`config.mk`:
```
export PLATFORM = asap7
export DESIGN_NAME = fnn_coeff_loader
export DESIGN_NICKNAME = d
export VERILOG_FILES = /design/src/rtl/fnn_pkg.sv /design/src/rtl/coeff_bank.sv /design/src/rtl/register.sv /design/src/rtl/fnn_coeff_loader.sv
export SDC_FILE = /design/constraint.sdc
export NUM_CORES = 2
export LEC_CHECK = 0
export CORE_MARGIN = 1
export CORE_UTILIZATION = 61
export CORNER = WC
export CTS_BUF_LIST = BUFx2_ASAP7_75t_R
export DETAILED_ROUTE_END_ITERATION = 8
export DONT_BUFFER_PORTS = 1
export PLACE_DENSITY = 0.88
export SYNTH_ARGS = -nofsm -noshare
export SYNTH_HDL_FRONTEND = slang
export SYNTH_SLANG_ARGS = --single-unit
```
`constraint.sdc`:
```
# times in ps, capacitances in fF
create_clock -name clk -period 690 [get_ports clk]
set_input_delay 69 -clock clk [delete_from_list [all_inputs] [get_ports clk]]
set_output_delay 69 -clock clk [all_outputs]
set_load 1 [all_outputs]
```
`src/rtl/fnn_pkg.sv`:
```
`default_nettype none
// ============================================================================
// Module   : fnn_pkg
// Brief    : Shared types for the IIR coefficient loader (frame order, FSM).
// Revision : 1.0
// ============================================================================
package fnn_pkg;

    localparam int NUM_COEFFS = 9;

    // Frame order: the position in this enum is the coefficient's slot in a frame.
    typedef enum logic [3:0] {
        B0 = 4'd0,
        B1 = 4'd1,
        B2 = 4'd2,
        B3 = 4'd3,
        B4 = 4'd4,
        B5 = 4'd5,
        B6 = 4'd6,
        A3 = 4'd7,
        A6 = 4'd8
    } coeff_idx_e;

    typedef enum logic [1:0] {
        ST_IDLE = 2'd0,
        ST_FILL = 2'd1,
        ST_SWAP = 2'd2
    } loader_state_e;

endpackage
`default_nettype wire

```
`src/rtl/coeff_bank.sv`:
```
`default_nettype none
// ============================================================================
// Module   : coeff_bank
// Brief    : Shadow bank of NUM_COEFFS coefficients with per-word write enable.
// Revision : 1.0
// ============================================================================
module coeff_bank
    import fnn_pkg::*;
#(
    parameter int WIDTH    = 64,
    parameter int BUS_BITS = 16,
    localparam int C_WPC   = WIDTH / BUS_BITS,
    localparam int C_SEL_W = (C_WPC > 1) ? $clog2(C_WPC) : 1
) (
    input  logic                        clk,
    input  logic                        reset,
    input  logic                        wr_en,
    input  logic [3:0]                  wr_coeff,
    input  logic [C_SEL_W-1:0]          wr_slice,
    input  logic [BUS_BITS-1:0]         wr_data,
    output logic [NUM_COEFFS*WIDTH-1:0] bank_d
);

    logic [NUM_COEFFS*WIDTH-1:0] r_bank;

    // bank_d is the bank as it will look after this edge, so a commit can
    // capture the final word together with the rest of the frame.
    for (genvar c = 0; c < NUM_COEFFS; c++) begin : g_coeff
        for (genvar s = 0; s < C_WPC; s++) begin : g_slice
            localparam int C_LO = (c * C_WPC + s) * BUS_BITS;
            logic w_hit;
            assign w_hit = wr_en && (wr_coeff == 4'(c)) && (wr_slice == C_SEL_W'(s));
            assign bank_d[C_LO +: BUS_BITS] = w_hit ? wr_data : r_bank[C_LO +: BUS_BITS];
        end
    end

    always_ff @(posedge clk) begin
        if (reset) begin
            r_bank <= '0;
        end else begin
            r_bank <= bank_d;
        end
    end

endmodule
`default_nettype wire

```
`src/rtl/register.sv`:
```
`default_nettype none
// ============================================================================
// Module   : register
// Brief    : Generic enabled register with synchronous active-high reset.
// Revision : 1.0
// ============================================================================
module register #(
    parameter int W = 8
) (
    input  logic         clk,
    input  logic         reset,
    input  logic         en,
    input  logic [W-1:0] d,
    output logic [W-1:0] q
);

    always_ff @(posedge clk) begin
        if (reset) begin
            q <= '0;
        end else if (en) begin
            q <= d;
        end
    end

endmodule
`default_nettype wire

```
`src/rtl/fnn_coeff_loader.sv`:
```
`default_nettype none
// ============================================================================
// Module   : fnn_coeff_loader
// Brief    : Serial coefficient loader; assembles a frame, commits atomically.
// Revision : 1.0
// ============================================================================
module fnn_coeff_loader
    import fnn_pkg::*;
#(
    parameter int WIDTH    = 64,
    parameter int BUS_BITS = 16
) (
    input  logic                clk,
    input  logic                reset,
    input  logic                word_valid,
    input  logic                word_first,
    input  logic [BUS_BITS-1:0] word_data,
    output logic                word_ready,
    output logic [WIDTH-1:0]    b0,
    output logic [WIDTH-1:0]    b1,
    output logic [WIDTH-1:0]    b2,
    output logic [WIDTH-1:0]    b3,
    output logic [WIDTH-1:0]    b4,
    output logic [WIDTH-1:0]    b5,
    output logic [WIDTH-1:0]    b6,
    output logic [WIDTH-1:0]    a3,
    output logic [WIDTH-1:0]    a6,
    output logic                coefficients_ready,
    output logic                frame_err
);

    localparam int C_WPC         = WIDTH / BUS_BITS;
    localparam int C_FRAME_WORDS = NUM_COEFFS * C_WPC;
    localparam int C_CNT_W       = $clog2(C_FRAME_WORDS);
    localparam int C_SEL_W       = (C_WPC > 1) ? $clog2(C_WPC) : 1;
    localparam logic [C_CNT_W-1:0] C_LAST       = C_CNT_W'(C_FRAME_WORDS - 1);
    localparam logic [C_SEL_W-1:0] C_SLICE_LAST = C_SEL_W'(C_WPC - 1);

    loader_state_e               r_state;
    logic [C_CNT_W-1:0]          r_wcnt;
    logic [3:0]                  r_cidx;
    logic [C_SEL_W-1:0]          r_sidx;
    logic                        r_have_set;
    logic                        r_coef_rdy;
    logic                        r_frame_err;

    logic                        w_accept;
    logic                        w_write;
    logic                        w_commit;
    logic                        w_slice_wrap;
    logic [3:0]                  w_cidx;
    logic [C_SEL_W-1:0]          w_sidx;
    logic [NUM_COEFFS*WIDTH-1:0] w_shadow_d;
    logic [NUM_COEFFS*WIDTH-1:0] w_active_q;

    assign word_ready = (r_state != ST_SWAP) && !reset;
    assign w_accept   = word_valid && word_ready;
    assign w_write    = w_accept && (word_first || (r_state == ST_FILL));
    assign w_commit   = w_accept && !word_first && (r_state == ST_FILL) && (r_wcnt == C_LAST);

    // Coefficient/slice position tracked alongside wcnt to avoid a divider.
    assign w_cidx       = word_first ? 4'd0 : r_cidx;
    assign w_sidx       = word_first ? '0 : r_sidx;
    assign w_slice_wrap = (w_sidx == C_SLICE_LAST);

    always_ff @(posedge clk) begin
        if (reset) begin
            r_state     <= ST_IDLE;
            r_wcnt      <= '0;
            r_cidx      <= '0;
            r_sidx      <= '0;
            r_have_set  <= 1'b0;
            r_coef_rdy  <= 1'b0;
            r_frame_err <= 1'b0;
        end else begin
            r_frame_err <= w_accept && (word_first ? (r_state == ST_FILL)
                                                   : (r_state == ST_IDLE));
            case (r_state)
                ST_IDLE: begin
                    if (w_write) begin
                        r_state <= ST_FILL;
                        r_wcnt  <= C_CNT_W'(1);
                        r_sidx  <= w_slice_wrap ? '0 : w_sidx + C_SEL_W'(1);
                        r_cidx  <= w_slice_wrap ? w_cidx + 4'd1 : w_cidx;
                    end
                end
                ST_FILL: begin
                    if (w_commit) begin
                        r_state    <= ST_SWAP;
                        r_wcnt     <= '0;
                        r_cidx     <= '0;
                        r_sidx     <= '0;
                        r_have_set <= 1'b1;
                        r_coef_rdy <= 1'b0;
                    end else if (w_accept) begin
                        r_wcnt <= word_first ? C_CNT_W'(1) : r_wcnt + C_CNT_W'(1);
                        r_sidx <= w_slice_wrap ? '0 : w_sidx + C_SEL_W'(1);
                        r_cidx <= w_slice_wrap ? w_cidx + 4'd1 : w_cidx;
                    end
                end
                ST_SWAP: begin
                    r_state    <= ST_IDLE;
                    r_coef_rdy <= r_have_set;
                end
                default: begin
                    r_state <= ST_IDLE;
                end
            endcase
        end
    end

    coeff_bank #(
        .WIDTH    (WIDTH),
        .BUS_BITS (BUS_BITS)
    ) u_shadow (
        .clk      (clk),
        .reset    (reset),
        .wr_en    (w_write),
        .wr_coeff (w_cidx),
        .wr_slice (w_sidx),
        .wr_data  (word_data),
        .bank_d   (w_shadow_d)
    );

    register #(
        .W (NUM_COEFFS * WIDTH)
    ) u_active (
        .clk   (clk),
        .reset (reset),
        .en    (w_commit),
        .d     (w_shadow_d),
        .q     (w_active_q)
    );

    assign b0 = w_active_q[int'(B0)*WIDTH +: WIDTH];
    assign b1 = w_active_q[int'(B1)*WIDTH +: WIDTH];
    assign b2 = w_active_q[int'(B2)*WIDTH +: WIDTH];
    assign b3 = w_active_q[int'(B3)*WIDTH +: WIDTH];
    assign b4 = w_active_q[int'(B4)*WIDTH +: WIDTH];
    assign b5 = w_active_q[int'(B5)*WIDTH +: WIDTH];
    assign b6 = w_active_q[int'(B6)*WIDTH +: WIDTH];
    assign a3 = w_active_q[int'(A3)*WIDTH +: WIDTH];
    assign a6 = w_active_q[int'(A6)*WIDTH +: WIDTH];

    assign coefficients_ready = r_coef_rdy;
    assign frame_err          = r_frame_err;

endmodule
`default_nettype wire

```
After elaboration in Yosys (flattened, before gate mapping)
Index checks and enable logic that the tools add are counted.

Flip-flop bits (word level): 1169. Input port bits: 20. Logic and storage cells: 153.

Add/sub/neg operators: 3. Equal/unequal tests: 18. Muxes and demuxes: 59. Reduce and logical (&&, ||, !) cells: 64.

Operator list (count): 2-to-1 mux 16 bit (36); logical AND 1 bit (52); 2-to-1 mux 6 bit (4); 2-to-1 mux 4 bit (5); == test 4 x 3 -> 1 bit, second input constant (4); 2-to-1 mux 2 bit (7); one-hot mux 6 bit (2 select lines) (1); == test 4 x 2 -> 1 bit, second input constant (2); one-hot mux 2 bit (2 select lines) (2); one-hot mux 4 bit (2 select lines) (1); adder 6 x 1 -> 6 bit, second input constant (1); == test 2 bit, second input constant (3); == test 6 bit, second input constant (1); AND reduction 2 bit (3); adder 4 x 1 -> 4 bit, second input constant (1); == test 2 x 1 -> 1 bit, second input constant (2); == test 4 x 1 -> 1 bit, second input constant (1); == test 4 bit, second input constant (1); zero test 2 bit (2); zero test 4 bit (1); inequality test 2 x 1 -> 1 bit, second input constant (2); nonzero test 2 bit (2); inequality test 3 x 2 -> 1 bit, second input constant (1); AND reduction 3 bit (1); 6 further kinds (8).

Logic depth before layout (Yosys ltp)
Depth in word-level cells: 8. Depth in mapped cells: 10. Mapped depth without buffers: 6.

Hierarchy
From an unflattened synthesis, not the netlist that was laid out.

Cells, all modules: 6731. Area total of the unflattened synthesis: 832.197 um2.

By module, submodules not included: coeff_bank (instances 1, cells an instance 3530, area an instance 437.735 um2); register (instances 1, cells an instance 3072, area an instance 378.438 um2); fnn_coeff_loader (instances 1, cells an instance 129, area an instance 16.023 um2).

Worst setup path before layout
OpenSTA, ideal clock, no wires.

Path type: reg2reg. Start point: register r_cidx[0]. End point: register u_shadow.r_bank[24]. Setup time: 28.3 ps. Arrival: 437.1 ps. Required time: 661.7 ps. Slack: 224.6 ps. Cell stages (with the launch flop): 8. Path buffers: 3. Period minus slack after synthesis: 465.4 ps. Cell sequence: DFFHQNx1 -> BUFx2 -> AND3x1 -> AO22x1 -> BUFx2 -> BUFx2 -> AND2x2 -> OA21x2.

Longest elaborated chain between the ends: 5.

RTL lines: start: declaration (line fnn_coeff_loader.sv:41) `logic [3:0] r_cidx;`; start signal: assignment (line fnn_coeff_loader.sv:84) `r_cidx <= w_slice_wrap ? w_cidx + 4'd1 : w_cidx;`; start signal: assignment (line fnn_coeff_loader.sv:98) `r_cidx <= w_slice_wrap ? w_cidx + 4'd1 : w_cidx;`; 2-to-1 mux 4 bit (line fnn_coeff_loader.sv:62) `assign w_cidx = word_first ? 4'd0 : r_cidx;`; zero test 4 bit (line coeff_bank.sv:32) `assign w_hit = wr_en && (wr_coeff == 4'(c)) && (wr_slice == C_SEL_W'(s));`; logical AND 1 bit (2 in series) (line coeff_bank.sv:32); 2-to-1 mux 16 bit (line coeff_bank.sv:33) `assign bank_d[C_LO +: BUS_BITS] = w_hit ? wr_data : r_bank[C_LO +: BUS_BITS];`; end signal: assignment (line coeff_bank.sv:41) `r_bank <= bank_d;`; end: declaration (line coeff_bank.sv:24) `logic [NUM_COEFFS*WIDTH-1:0] r_bank;`.

No other way between the ends. A chain may end at the register's enable or synchronous reset.

Final worst setup path
Start point: input reset. End point: register u_active.q[42].

Longest elaborated chain between the ends: 7.

RTL lines: start: declaration (line fnn_coeff_loader.sv:14) `input logic reset,`; zero test 1 bit (line fnn_coeff_loader.sv:56) `assign word_ready = (r_state != ST_SWAP) && !reset;`; logical AND 1 bit (line fnn_coeff_loader.sv:56); logical AND 1 bit (line fnn_coeff_loader.sv:57) `assign w_accept = word_valid && word_ready;`; logical AND 1 bit (line fnn_coeff_loader.sv:58) `assign w_write = w_accept && (word_first || (r_state == ST_FILL));`; logical AND 1 bit (2 in series) (line coeff_bank.sv:32); 2-to-1 mux 16 bit (line coeff_bank.sv:33); end signal: assignment (line register.sv:19) `q <= '0;`; end signal: assignment (line register.sv:21) `q <= d;`; end: declaration (line register.sv:14) `output logic [W-1:0] q`.

Parallel ways exist; a longest one is shown, timed or not.

==> reports/summary.txt <==
Starting Density = 61.3%
vias = 48733
Core Rows = 127
die width = 36.4 um
post-synth top area share = 47.2%
Hold Vio Cnt, Final = 0
DRC viols = 0
gpl congestion = 0.599
Final #Nets = 5245
setup ws final = -13.2 ps
Peak VDD IR = 1.34 mV
min cycle time layout = 703 ps
Post-Route WL = 18400 um
Buffers on Ports = 0
largest net degree at the start of global routing = 181
Clock Latency Late Sink = 251 ps
FILL cells = 5520
crit start category = input port
share of cells above drive strength 1 = 23.6%
Leak Pwr = 9450 nW
Hold Slack = 34.7 ps
Tot Pwr = 2.59 mW
commonest non-fill, non-tap cell in the layout = DFFHQNx1
CP Capture Type = register
Synth async-reset ratio = 0%
Slew Limit Headroom = -47.1%
DRT Pass-1 Iters = 5
# setup viols final = 3
Top FF cell, synth = DFFHQNx1
final antenna-violating net count = 0
Netlist cell types = 41
vias in the first global route = 43008
FF-to-FF End = u_shadow.r_bank[361]$_SDFF_PP0_
sequential element share of the synthesized area = 47.2%
placed insts = 5202
TritonCTS clock tree = built
syn nets = 5326
DR vias/cell = 8.59
Antenna diodes = 0
Mean Syn Cell Area = 0.136 sq um
Iter 0 DRT Violations = 1789
Slew Viols, Final = 406
Root Buffer Master = BUFx2
RSZ-0062 raised after global routing = false
CP max FO = 237
r2r setup slk = 32 ps
violated checks = slew limit, setup timing
hold_sp = word_data[8]
Tot GR Track Use = 16.1%
top cells by area, synth = DFFHQNx1 47%, AOI21x1 8.6%, AO21x1 8.4%
Core Region = 1180 sq um
achievable frequency = 1420 MHz
Worst Path Arrival = 918 ps
flops & latches, synth = 1169
CTS clk-pin slew, worst paths = 43 ps
commonest cells after routing, fill and taps aside = 1169 x DFFHQNx1, 692 x AO21x1, 632 x INVx1
Die ar. = 1330 sq um
Syn Std Cell Area = 723 sq um
num ports = 599
final core utilization = 61.9%
Post-DP HPWL = 11300 um
WP data required = 904 ps
power per cell area = 3540 nW/um^2
hold path cells = 7
hold path endpoint = u_shadow.r_bank[408]$_SDFF_PP0_
total congestion overflow = 0
Synth warnings = 1
Area Growth Syn to Fin = 0.926%
reg-to-reg critical path startpoint = r_sidx[1]$_SDFFE_PP0P_
CTS buffer count = 192
Post-Syn Instances = 5306
Avg WL per Cell = 3.24 um
CTS Buffer Depth = 3
CTS H-tree lvls = 4
CTS Sinks = 1169
R2R cell count = 10
Synth area leader = DFFHQNx1
first-pass GRT wire length = 26300 um
Die Y = 36.4 um
Least-Margin Pin Slew = 471 ps
Hold Path Class = input port to register
setup TNS = -28.5 ps
max-cap violation count = 0
status = finished with violations
post-route insts no fill = 5676
Clock Skew = 30.8 ps
crit path kind = input port to register
Final period util = 102%
critical path, cell delays in order:
cell and delay [ps]:
BUFx2 23, BUFx2 27, BUFx2 28, BUFx8 36, BUFx2 32, BUFx8 41, BUFx24 60, INVx5 64
AND5x2 102, AOI22x1 27, BUFx2 41, BUFx6f 48, OA22x2 78, BUFx2 36, AOI211x1 24, BUFx2 41
repair_timing:
item	CTS	global route
setup buffers	0	0
hold buffers	136	12
endpoints found under the hold margin	1154	117
setup endpoints to repair	0	18
Yosys cell counts (2+ instances only):
| cell | number |
|---|---|
| AND3x1 | 30 |
| XNOR2x2 | 3 |
| AND5x2 | 2 |
| OA22x2 | 256 |
| AND5x1 | 6 |
| AOI211x1 | 16 |
| AO32x1 | 2 |
| MAJx2 | 2 |
| AND4x1 | 163 |
| BUFx2 | 346 |
| NOR3x2 | 3 |
| NAND3x2 | 2 |
| INVx1 | 637 |
| OA21x2 | 215 |
| OR5x1 | 6 |
| DFFHQNx1 | 1169 |
| AND4x2 | 2 |
| INVx2 | 5 |
| AOI21x1 | 533 |
| OA211x2 | 53 |
| BUFx6f | 21 |
| OAI21x1 | 19 |
| NAND2x1 | 152 |
| AO21x1 | 693 |
| INVx3 | 2 |
| BUFx12f | 35 |
| BUFx4f | 53 |
| OR2x2 | 34 |
| NOR2x1 | 518 |
| OR4x1 | 138 |
| AND2x2 | 77 |
| BUFx3 | 87 |
| OR3x1 | 17 |
| NOR2x2 | 2 |
metal layers:
layer	up-vias	global-route usage [%]	wire length, um
M4	714	6.42	2940
M6	0	0	11
M7	-	0	0
M2	25983	36.6	5960
M1	17525	-	-
M3	4499	31.4	8710
M5	12	4.43	767
area by class of cell:
class                   instances  area, sq um  area share, %
clock buffers                 278         20.3           2.78
clock inverters                49         3.46          0.474
inverters                     644         28.5           3.91
multi-input cells            2951          303           41.5
flip-flops and latches       1169          341           46.7
well taps                     318         9.27           1.27
repair buffers                267         24.5           3.36
how the worst max path moves through the flow:
stage,startpoint,cells past startpoint,end,slack (ps)
global placement,reset,8,u_active.q[46]$_SDFFE_PP0P_,40
floorplan,r_cidx[0]$_SDFFE_PP0P_,7,u_shadow.r_bank[24]$_SDFF_PP0_,225
detailed placement,reset,8,u_active.q[36]$_SDFFE_PP0P_,36
finish,reset,16,u_active.q[42]$_SDFFE_PP0P_,-13
global route,reset,16,u_active.q[42]$_SDFFE_PP0P_,5
CTS,r_sidx[1]$_SDFFE_PP0P_,10,u_shadow.r_bank[358]$_SDFF_PP0_,4
cells by family after synthesis:
family	after synthesis	share of synthesized area [%]
AOI/OAI and AO/OA	1790	26.8
and+or+nand+nor	1156	14.9
xor gates and xnor gates	3	0.0666
DFF	1169	47.2
adders and majority gates	2	0.0363
buffers and inverters	1186	11.0
per-stage QoR:
step / instance area (sq um) / worst slack [ps]
detailed placement: 695 / 35.8
CTS: 729 / 4.05
finish: 730 / -13.2
global placement: 695 / 39.8
global route: 730 / 4.97
floorplan: 723 / 225
registers in the layout, summed over array words and instances, names as in the netlist:
| signal | count |
|---|---|
| r_cidx | 4 |
| r_sidx | 2 |
| u_active.q | 576 |
| frame_err | 1 |
| r_wcnt | 6 |
| coefficients_ready | 1 |
| r_have_set | 1 |
| u_shadow.r_bank | 576 |
| r_state | 2 |
report_power, final:
| group | internal, mW | total (mW) | switching (mW) |
|---|---|---|---|
| logic | 0.0205 | 0.106 | 0.0797 |
| registers | 1.57 | 1.58 | 0.00191 |
| clock network | 0.330 | 0.903 | 0.573 |
| total | 1.92 | 2.59 | 0.655 |
Power figures use the tool's default switching activity.
